**src/rtl/button_debouncer.sv**
```systemverilog
`default_nettype none
// ============================================================================
// Module      : button_debouncer
// Description : Synchronises and debounces an active-low push button and
//               emits press, release and optional auto-repeat strobes.
// Revision    : 1.0 - initial release
// ============================================================================
module button_debouncer #(
    parameter int DEBOUNCE_CYCLES = 120000,
    parameter bit REPEAT_EN       = 1'b0,
    parameter int REPEAT_DELAY    = 6000000,
    parameter int REPEAT_PERIOD   = 1200000
) (
    input  logic clk,
    input  logic rst,
    input  logic btn_n,
    output logic btn_level,
    output logic press_pulse,
    output logic release_pulse
);

    localparam int c_rep_max = (REPEAT_DELAY > REPEAT_PERIOD) ? REPEAT_DELAY : REPEAT_PERIOD;
    localparam int c_db_w    = $clog2(DEBOUNCE_CYCLES);
    localparam int c_rep_w   = $clog2(c_rep_max);

    localparam logic [c_db_w-1:0]  c_db_last         = c_db_w'(DEBOUNCE_CYCLES - 1);
    localparam logic [c_db_w-1:0]  c_db_one          = c_db_w'(1);
    localparam logic [c_rep_w-1:0] c_rep_delay_last  = c_rep_w'(REPEAT_DELAY - 1);
    localparam logic [c_rep_w-1:0] c_rep_period_last = c_rep_w'(REPEAT_PERIOD - 1);
    localparam logic [c_rep_w-1:0] c_rep_one         = c_rep_w'(1);

    generate
        if (DEBOUNCE_CYCLES < 2) begin : g_bad_debounce
            $error("button_debouncer: DEBOUNCE_CYCLES must be at least 2");
        end
        if (REPEAT_DELAY < 2) begin : g_bad_repeat_delay
            $error("button_debouncer: REPEAT_DELAY must be at least 2");
        end
        if (REPEAT_PERIOD < 2) begin : g_bad_repeat_period
            $error("button_debouncer: REPEAT_PERIOD must be at least 2");
        end
    endgenerate

    typedef enum logic [1:0] {
        IDLE         = 2'd0,
        PRESS_WAIT   = 2'd1,
        HELD         = 2'd2,
        RELEASE_WAIT = 2'd3
    } state_t;

    state_t               r_state;
    logic [1:0]           r_sync;
    logic [c_db_w-1:0]    r_db_cnt;
    logic [c_rep_w-1:0]   r_rep_cnt;
    logic                 r_rep_first;
    logic                 r_btn_level;
    logic                 r_press_pulse;
    logic                 r_release_pulse;

    logic                 w_btn_sync;
    logic [c_rep_w-1:0]   w_rep_target;

    // Synchroniser idles at 1 (released) so a button held through reset is re-debounced.
    always_ff @(posedge clk or posedge rst) begin
        if (rst) begin
            r_sync <= 2'b11;
        end else begin
            r_sync <= {r_sync[0], btn_n};
        end
    end

    assign w_btn_sync   = ~r_sync[1];
    assign w_rep_target = r_rep_first ? c_rep_delay_last : c_rep_period_last;

    always_ff @(posedge clk or posedge rst) begin
        if (rst) begin
            r_state         <= IDLE;
            r_db_cnt        <= '0;
            r_rep_cnt       <= '0;
            r_rep_first     <= 1'b1;
            r_btn_level     <= 1'b0;
            r_press_pulse   <= 1'b0;
            r_release_pulse <= 1'b0;
        end else begin
            r_press_pulse   <= 1'b0;
            r_release_pulse <= 1'b0;
            case (r_state)
                IDLE: begin
                    if (w_btn_sync) begin
                        r_state  <= PRESS_WAIT;
                        r_db_cnt <= '0;
                    end
                end
                PRESS_WAIT: begin
                    if (!w_btn_sync) begin
                        r_state <= IDLE;
                    end else if (r_db_cnt == c_db_last) begin
                        r_state       <= HELD;
                        r_db_cnt      <= '0;
                        r_rep_cnt     <= '0;
                        r_rep_first   <= 1'b1;
                        r_press_pulse <= 1'b1;
                        r_btn_level   <= 1'b1;
                    end else begin
                        r_db_cnt <= r_db_cnt + c_db_one;
                    end
                end
                HELD: begin
                    if (!w_btn_sync) begin
                        r_state  <= RELEASE_WAIT;
                        r_db_cnt <= '0;
                    end else if (REPEAT_EN) begin
                        // Repeat counter only advances here, so a release glitch freezes it.
                        if (r_rep_cnt == w_rep_target) begin
                            r_rep_cnt     <= '0;
                            r_rep_first   <= 1'b0;
                            r_press_pulse <= 1'b1;
                        end else begin
                            r_rep_cnt <= r_rep_cnt + c_rep_one;
                        end
                    end
                end
                RELEASE_WAIT: begin
                    if (w_btn_sync) begin
                        r_state <= HELD;
                    end else if (r_db_cnt == c_db_last) begin
                        r_state         <= IDLE;
                        r_db_cnt        <= '0;
                        r_release_pulse <= 1'b1;
                        r_btn_level     <= 1'b0;
                    end else begin
                        r_db_cnt <= r_db_cnt + c_db_one;
                    end
                end
                default: begin
                    r_state <= IDLE;
                end
            endcase
        end
    end

    assign btn_level     = r_btn_level;
    assign press_pulse   = r_press_pulse;
    assign release_pulse = r_release_pulse;

endmodule
`default_nettype wire

```
**config.mk**
```make
export PLATFORM = asap7
export DESIGN_NAME = button_debouncer
export DESIGN_NICKNAME = d
export VERILOG_FILES = /design/src/rtl/button_debouncer.sv
export SDC_FILE = /design/constraint.sdc
export NUM_CORES = 1
export LEC_CHECK = 0
export ABC_AREA = 1
export BUFFER_PORTS_ARGS = -buffer_cell BUFx4_ASAP7_75t_R
export CORE_ASPECT_RATIO = 1.2
export CORE_UTILIZATION = 45
export CORNER = WC
export DETAILED_ROUTE_END_ITERATION = 8
export PLACE_DENSITY = 0.64
export SYNTH_ARGS = -nofsm -noshare
export SYNTH_HDL_FRONTEND = slang
export SYNTH_SLANG_ARGS = --single-unit
export TNS_END_PERCENT = 10
```
**constraint.sdc**
```tcl
# times in ps, capacitances in fF
create_clock -name clk -period 395 [get_ports clk]
set_input_delay 79 -clock clk [delete_from_list [all_inputs] [get_ports clk]]
set_output_delay 79 -clock clk [all_outputs]
set_load 2 [all_outputs]
```
* Yosys cells after proc, flatten, opt, wreduce, memory -nomap -nowiden
Cells that the tools add are included.
** Word-level totals
- Input port bits :: 3
- Bits in registers :: 24
- Word-level logic and storage cells :: 47
- Output and inout bits :: 3
** Operators by class
- Add/sub/neg operators :: 1
- Equality and inequality tests :: 12
- Multiplexer cells :: 23
- Reductions and logical operators :: 5
** Operators by type and width (number)
- 17-bit 2-to-1 mux :: 5
- 17-bit one-hot mux with 4 select lines :: 1
- 17-bit by 1-bit adder with 17-bit output (second input constant) :: 1
- 17-bit equality test (second input constant) :: 1
- 2-bit 2-to-1 mux :: 6
- 2-bit inequality test (second input constant) :: 6
- 1-bit 2-to-1 mux :: 9
- 2-bit one-hot mux with 4 select lines :: 1
- 4-bit AND reduction :: 2
- 3-bit inequality test (second input constant) :: 2
- 5-bit AND reduction :: 1
- 2-bit equality test (second input constant) :: 2
- 2-bit by 1-bit equality test with 1-bit output (second input constant) :: 1
- 2-bit zero test :: 1
- 1-bit one-hot mux with 2 select lines :: 1
- 2-bit nonzero test :: 1

* Longest topological paths before layout
Gate-level depths: netlist of run 1.
- Depth in word-level cells :: 4
- Mapped depth :: 7
- Mapped depth without buffers :: 7

* Worst setup path before layout of run 1
No wires, ideal clock.
- Kind :: reg-to-reg
- Start :: reg r_state[1]
- End :: reg r_db_cnt[10]
- Cell stages (with the launch flop) :: 7
- Path buffers :: 0
- Required time :: 359.4 ps
- Arrival :: 342.0 ps
- Period minus slack after synthesis :: 377.6 ps
- Slack :: 17.4 ps
- Path through :: DFFASRHQNx1 > XNOR2x2 > INVx6 > NOR3x2 > INVx2 > NAND2x1 > AND3x2
** Between the ends
- Longest elaborated chain between the ends :: 3
- Elaborated cells between the ends (all ways) :: 10
** RTL lines
- start, declared :: RTL line 51 : state_t r_state;
- start signal, assigned :: RTL line 77 : r_state <= IDLE;
- start signal, assigned :: RTL line 90 : r_state <= PRESS_WAIT;
- start signal, assigned :: RTL line 96 : r_state <= IDLE;
- 2-bit by 1-bit equality test with 1-bit output, or another cell as far along
- 2-bit inequality test (no line)
- 4-bit AND reduction (no line)
- end signal, assigned :: RTL line 105 : r_db_cnt <= r_db_cnt + c_db_one;
- end signal, assigned :: RTL line 132 : r_db_cnt <= r_db_cnt + c_db_one;
- end, declared :: RTL line 53 : logic [c_db_w-1:0] r_db_cnt;
Parallel ways exist; a longest one is shown, timed or not.
A chain may end at the register's enable or synchronous reset.

* Worst setup path after layout of run 1
- Start :: reg r_db_cnt[6]
- End :: reg r_db_cnt[10]
** Between the ends
- Longest elaborated chain between the ends :: 4
- Elaborated cells between the ends (all ways) :: 6
** RTL lines
- 17-bit by 1-bit adder with 17-bit output or 17-bit equality test (tied branches)
- 17-bit 2-to-1 mux (*) :: RTL line 97, 126
- 17-bit 2-to-1 mux, on equally long branches :: RTL line 124, 95
- 17-bit one-hot mux with 4 select lines (*) :: RTL line 87 : case (r_state)
Mark *: on every way between the ends. The rest lies on a longest branch, timed or not. The select of a mux whose other input is x is not followed.

==> results of run 1 <==
layout make-up:
| class | instances | area, um2 | share of cell area (%) |
|---|---|---|---|
| Inverter | 27 | 1.298 | 5.174 |
| Multi-Input combinational cell | 94 | 9.929 | 39.59 |
| Clock inverter | 1 | 0.07290 | 0.2907 |
| Tie cell | 24 | 1.050 | 4.186 |
| Tap cell | 52 | 1.516 | 6.047 |
| Timing Repair Buffer | 22 | 1.895 | 7.558 |
| Clock buffer | 3 | 0.2187 | 0.8721 |
| Sequential cell | 24 | 9.098 | 36.28 |
how the worst max path moves through the flow:
| stage | start | end | slack (ps) | depth (start not counted) |
|---|---|---|---|---|
| after global placement | r_db_cnt[6] | r_db_cnt[10] | 25 | 6 |
| after CTS | r_db_cnt[0] | r_db_cnt[10] | 11 | 6 |
| after global routing | r_db_cnt[8] | r_db_cnt[12] | 0.6 | 7 |
| final | r_db_cnt[6] | r_db_cnt[10] | 14 | 6 |
| after detailed placement | r_db_cnt[6] | r_db_cnt[10] | 21 | 6 |
| after floorplan | r_state[1] | r_db_cnt[10] | 17 | 6 |
synthesized netlist by cell type (all sizes together):
cell type / number
OR3: 2
OA21: 1
XNOR2: 1
OR4: 1
AND2: 9
NAND2: 20
AOI211: 1
AND3: 13
AO21: 6
BUF: 1
AOI21: 3
NOR3: 4
NAND3: 4
TIEHI: 1
XOR2: 2
DFFASRHQN: 24
NOR2: 19
INV: 27
OAI21: 8
power groups by stage:
| stage | registers (mW) | logic (mW) | clock network [mW] |
|---|---|---|---|
| floorplan | 0.0373 | 0.00801 | 0 |
| global placement | 0.0373 | 0.00993 | 0 |
| detailed placement | 0.0373 | 0.0101 | 0 |
| CTS | 0.0361 | 0.0101 | 0.0252 |
| global route | 0.0361 | 0.0119 | 0.0266 |
| finish | 0.0360 | 0.0112 | 0.0246 |
metal layers:
layer,share of wire (%),up-vias,track usage [%]
M2,38,723,11.46
M5,1.5,0,1.536
M3,54,37,13.15
M7,0,-,0
M4,6.4,6,1.411
M6,0,0,0
M1,-,526,-
through the flow:
stage	cell area (um2)	std cells
2_1_floorplan	21.32	170
3_3_place_gp	24.14	237
3_5_place_dp	24.14	237
4_1_cts	24.44	241
5_1_grt	25.08	247
6_report	25.08	247
cells by family (layout without fill, tap and decap cells):
kind of cell | Yosys count | after routing | share of synthesized area, %
buffers and inverters | 28 | 53 | 6.748
DFF | 24 | 24 | 44.80
AOI/OAI and AO/OA | 19 | 19 | 10.27
and+or+nand+nor | 72 | 72 | 35.61
other | 1 | 24 | 0.2154
xor gates and xnor gates | 3 | 3 | 2.369
registers in the layout, indices dropped and copies added, names as in the netlist:
register / cells
press_pulse: 1
r_db_cnt: 17
release_pulse: 1
r_state: 2
btn_level: 1
r_sync: 2
what timing repair did:
| item | 4_1_cts | 5_1_grt |
|---|---|---|
| gates resized for setup | 0 | 1 |
| endpoints found under the hold margin | 0 | 1 |
| endpoints found under the setup margin | 0 | 3 |
| hold buffers | 0 | 1 |
| setup buffers | 0 | 5 |
critical path: cells and delay by family, from the launching register on:
family / cells / cell delay [ps]
simple gates: 5 / 183
flops: 1 / 125
compound gates: 1 / 53
==> run summary, run 1 <==
Outcome: completed
TritonCTS clock tree: done
Accumulated negative setup slack: 0 ps
Top fanout value on the critical path: 6
Reg2Reg Depth: 6
Routed M2 length: 123 um
Total design power: 71.77 uW
Synthesized area divided by synthesized cell count: 0.1382 um2
Setup WS pre-CTS: 21.19 ps
Share of Yosys cell area claimed by the top area cell type: 44.80%
Leakage: 248.8 nW
Largest stage delay on the critical path: 125 ps
H-tree depth: 1
Wire length of the first global-routing pass: 552 um
DRC Markers: 0
Core area: 42.84 um2
RD Place Congestion: 0.4894
Netlist area before placement: 20.31 um2
Unrepaired setup endpoints after global routing: false
Die area: 76.10 um2
Fillcell total: 239
Share of layout cells above drive strength 1: 25.64%
CP Class: flop to flop
Number of antenna diodes: 0
DRT Pass-1 Iters: 2
Area grow syn2layout: 23.47%
Pin count of the biggest net entering global routing: 16
Final setup violation count: 0
Cts bufs inserted: 3
Int Pwr: 46.18 uW
Clock transition time at the flip-flop clock pins of the worst setup and hold paths: 65 ps
Time the final worst path needs with I/O delays and setup: 380.5 ps
Library cell used as clock root buffer: BUFx2_ASAP7_75t_R
Slew margin rel.: 54.00%
Final worst setup slack: 14.47 ps
RR Startpoint: r_db_cnt[6]
Standard-cell row count: 26
Hold crit path type: input pin to flop
Overall track demand over capacity in global routing: 5.737%
Worst-case vdd ir drop: 0.9705 mV
Worst reg2reg setup slack: 14 ps
Starting DRC count in detailed routing: 25
Number of flip-flops and latches in the synthesized netlist: 24
Synth cell types: 25
Slew Viols, Final: 0
Horizontal die dimension: 8.132 um
Hold-critical path depth: 2
Startpoint of the tightest hold check path: btn_n
Clock power frac: 34.3%
Fin Clk Skew: 7.487 ps
Commonest cells after routing, fill and taps aside: 24 x DFFASRHQNx1_ASAP7_75t_R, 24 x TIEHIx1_ASAP7_75t_R, 23 x INVx1_ASAP7_75t_R
Cell Chain, Critical Path: NAND2x1 -> NOR2x1 -> NAND2x1 -> NOR3x2 -> OAI21x1 -> AND3x2
Max Freq: 2628 MHz
Number of clock sinks: 24
Critical Path Sink Type: flop
WL/cell: 1.320 um
Transition at the pin with the smallest max-transition slack: 147.2 ps
Slowest cell on the critical path: DFFASRHQNx1_ASAP7_75t_R
Type of element launching the critical path: flop
Power spent charging and discharging nets: 25.33 uW
Total congestion overflow after global routing: 0
Critical Path Most Common Cell: NAND2x1_ASAP7_75t_R
Post-DP HPWL: 260.8 um
Antenna violation net count after detailed routing: 0
Portion of the clock cycle consumed by the worst path in the final layout: 96.34%
Total power density per cell area: 2862 mW/mm2
Data arrival, critical path: 437 ps
Final hold slack: 29.01 ps
Core utilization of the finished layout: 58.54%
End point of the most critical hold path: r_sync[0]
Endpoint of the worst-slack reg-to-reg timing path: r_db_cnt[10]
Die Y: 9.358 um
Starting density of the core: 47.41%
Wire length on M4: 21 um
Total number of nets in the final design: 199
Total of max-cap violations: 0
Critical path data required time: 452 ps
Post-Syn Instances: 147
Yosys warns: 1
Seq/Total Area, Yosys: 44.80%
Latest clock arrival within the worst-skew pair: 75 ps
Via density: 5.231
Top Ports: 6
Final-report hold violation count: 0
Switching portion of total power: 35.30%
I/O Buffers: 5
Proportion of power drawn by combinational gates: 15.6%
Leading post-synthesis cells by cell area: DFFASRHQNx1_ASAP7_75t_R 45%, NAND2x1_ASAP7_75t_R 7.8%, NOR2x1_ASAP7_75t_R 7.8%
M3 Wirelength: 175 um
Cell type with the largest total area after synthesis: DFFASRHQNx1_ASAP7_75t_R
Max Buffers Root-to-Sink: 2
Routed wire length: 326 um
Number of global-route vias before repair: 1276
Vias: 1292
Power share of the sequential group: 50.2%
(Power assumes the default switching activity.)
==> run 2, diff against run 1 <==
--- a/config.mk
+++ b/config.mk
@@ -11,7 +11,7 @@
 export CORE_UTILIZATION = 45
 export CORNER = WC
 export DETAILED_ROUTE_END_ITERATION = 8
-export PLACE_DENSITY = 0.64
+export PLACE_DENSITY = 0.65
 export SYNTH_ARGS = -nofsm -noshare
 export SYNTH_HDL_FRONTEND = slang
 export SYNTH_SLANG_ARGS = --single-unit
==> run 2 against run 1 <==
First-iteration DRC count is 40% lower. Sequential power hardly changed. Sequential cell count stayed put. Hold slack better by 1.1 ps. Die area stayed put. Non-clock buffer count is 2 lower. Routed wire length is 0.31% lower. Core utilization is 0.95 points lower. Critical path depth stayed put. Critical endpoint unchanged.
==> run summary, run 2 (synthesized netlist as in run 1, its figures left out) <==
Area grow syn2layout: 21.46% (was 23.47%)
Unrepaired setup endpoints after global routing: true (was false)
Post-DP HPWL: 261.4 um (was 260.8 um)
Slew margin rel.: 56.24% (was 54.00%)
H-tree depth: 1 (unchanged)
Final worst setup slack: 15.62 ps (was 14.47 ps)
Critical Path Sink Type: flop (unchanged)
Type of element launching the critical path: flop (unchanged)
Core utilization of the finished layout: 57.59% (was 58.54%)
Overall track demand over capacity in global routing: 5.757% (was 5.737%)
Via density: 5.351 (was 5.231)
Data arrival, critical path: 428 ps (was 437 ps)
DRC Markers: 0 (unchanged)
Max Freq: 2636 MHz (was 2628 MHz)
Number of global-route vias before repair: 1280 (was 1276)
Starting DRC count in detailed routing: 15 (was 25)
DRT Pass-1 Iters: 2 (unchanged)
Latest clock arrival within the worst-skew pair: 74 ps (was 75 ps)
Final setup violation count: 0 (unchanged)
Final-report hold violation count: 0 (unchanged)
Top Ports: 6 (unchanged)
Area used by multi-input combinational logic: 9.798 um2 (was 9.929 um2)
WL/cell: 1.327 um (was 1.320 um)
Total congestion overflow after global routing: 0 (unchanged)
Number of flip-flops in the largest register: 17 (unchanged)
Starting density of the core: 47.41% (unchanged)
Final hold slack: 30.11 ps (was 29.01 ps)
Time the final worst path needs with I/O delays and setup: 379.4 ps (was 380.5 ps)
Outcome: completed (unchanged)
Library cell used as clock root buffer: BUFx2_ASAP7_75t_R (unchanged)
Number of clock sinks: 24 (unchanged)
RD Place Congestion: 0.5124 (was 0.4894)
Pin count of the biggest net entering global routing: 16 (unchanged)
Number of antenna diodes: 0 (unchanged)
Slew Viols, Final: 0 (unchanged)
TritonCTS clock tree: done (unchanged)
Post-route cell area: 24.67 um2 (was 25.08 um2)
Hold crit path type: input pin to flop (unchanged)
Die Y: 9.358 um (unchanged)
Wire length on M4: 18 um (was 21 um)
Clock transition time at the flip-flop clock pins of the worst setup and hold paths: 65 ps (about the same)
Accumulated negative setup slack: 0 ps (unchanged)
Fillcell total: 253 (was 239)
Flip-flop and latch area: 9.098 um2 (unchanged)
Leakage: 239.8 nW (was 248.8 nW)
Transition at the pin with the smallest max-transition slack: 140.0 ps (was 147.2 ps)
Routed wire length: 325 um (was 326 um)
Horizontal die dimension: 8.132 um (unchanged)
Commonest cells after routing, fill and taps aside: 24 x DFFASRHQNx1_ASAP7_75t_R, 24 x TIEHIx1_ASAP7_75t_R, 23 x INVx1_ASAP7_75t_R, 18 x NAND2x1_ASAP7_75t_R, 18 x NOR2x1_ASAP7_75t_R (was 24 x DFFASRHQNx1_ASAP7_75t_R, 24 x TIEHIx1_ASAP7_75t_R, 23 x INVx1_ASAP7_75t_R)
Critical path data required time: 444 ps (was 452 ps)
Portion of the clock cycle consumed by the worst path in the final layout: 96.05% (was 96.34%)
Share of layout cells above drive strength 1: 24.35% (was 25.64%)
Standard-cell row count: 26 (unchanged)
Number of gates resized after cts: 0 (unchanged)
Top fanout value on the critical path: 6 (unchanged)
Setup WS pre-CTS: 18.43 ps (was 21.19 ps)
Max Buffers Root-to-Sink: 2 (unchanged)
Register name with the most flops: r_db_cnt (unchanged)
Routed M2 length: 123 um (unchanged)
Largest registers in the final layout: r_db_cnt x17, r_state x2, r_sync x2 (unchanged)
M3 Wirelength: 176 um (was 175 um)
Antenna violation net count after detailed routing: 0 (unchanged)
I/O Buffers: 5 (unchanged)
Fin Clk Skew: 7.993 ps (was 7.487 ps)
Total power density per cell area: 2876 mW/mm2 (was 2862 mW/mm2)
Core area: 42.84 um2 (unchanged)
Placement Cell Area: 23.94 um2 (was 24.14 um2)
Wire length of the first global-routing pass: 561 um (was 552 um)
Total number of nets in the final design: 197 (was 199)
CP Class: flop to flop (unchanged)
Vias: 1311 (was 1292)
Die area: 76.10 um2 (unchanged)
Cts bufs inserted: 3 (unchanged)
Worst-case vdd ir drop: 0.8701 mV (was 0.9705 mV)
Total of max-cap violations: 0 (unchanged)
[run 2: cell count changes in the layout (fill, tap and decap cells not counted)]
cell,delta
BUFx3_ASAP7_75t_R,+1
BUFx6f_ASAP7_75t_R,-2
BUFx2_ASAP7_75t_R,-1
NOR3x1_ASAP7_75t_R,+1
NOR3x2_ASAP7_75t_R,-1
[run 2: per-stage QoR]
stage,power [mW],instances
3_5_place_dp,0.04719,235
2_1_floorplan,0.04527,170
3_3_place_gp,0.04704,235
4_1_cts,0.07155,239
5_1_grt,0.07414,245
6_report,0.07096,245
[run 2: path summary, 6_finish.rpt]
check	startpoint	slack, ps	depth (start not counted)	to
max reg2reg	r_db_cnt[3]	16	6	r_db_cnt[10]
min	btn_n	30	2	r_sync[0]
min reg2reg	r_sync[0]	69	1	r_sync[1]
max	r_db_cnt[3]	16	6	r_db_cnt[10]
max in group asynchronous	rst	239	3	r_db_cnt[6]
min in group asynchronous	rst	36	2	r_db_cnt[0]
[run 2: worst max-delay path: stages, from the launching register on]
cell                     delay [ps]
DFFASRHQNx1_ASAP7_75t_R         109
NOR2x1_ASAP7_75t_R               31
AND2x2_ASAP7_75t_R               47
INVx2_ASAP7_75t_R                20
NOR3x1_ASAP7_75t_R               31
OAI21x1_ASAP7_75t_R              56
AND3x2_ASAP7_75t_R               59
[run 2: where the power goes]
part	switching, mW	internal (mW)	total, mW
sequential	0.00107	0.0350	0.0361
combinational	0.00662	0.00362	0.0104
clock	0.0174	0.00709	0.0245
[run 2: what timing repair did]
item                       4_1_cts  5_1_grt
hold endpoints to repair         0        1
setup buffers                    0        5
setup endpoints to repair        0        2
hold buffers                     0        1
[run 2: layout make-up]
type	instances	share of cell area, %
Clock buffer	3	0.8865
Clock inverter	1	0.2955
Inverter	27	5.260
Multi-Input combinational cell	94	39.72
Sequential cell	24	36.88
Tap cell	52	6.147
Tie cell	24	4.255
Timing Repair Buffer	20	6.560
[run 2: routing by layer]
layer,global-route usage [%],vias up,share of wire (%)
M5,1.820,0,1.8
M1,-,523,-
M4,1.302,6,5.5
M2,12.07,733,38
M3,12.61,49,54
M6,0,0,0
M7,0,-,0
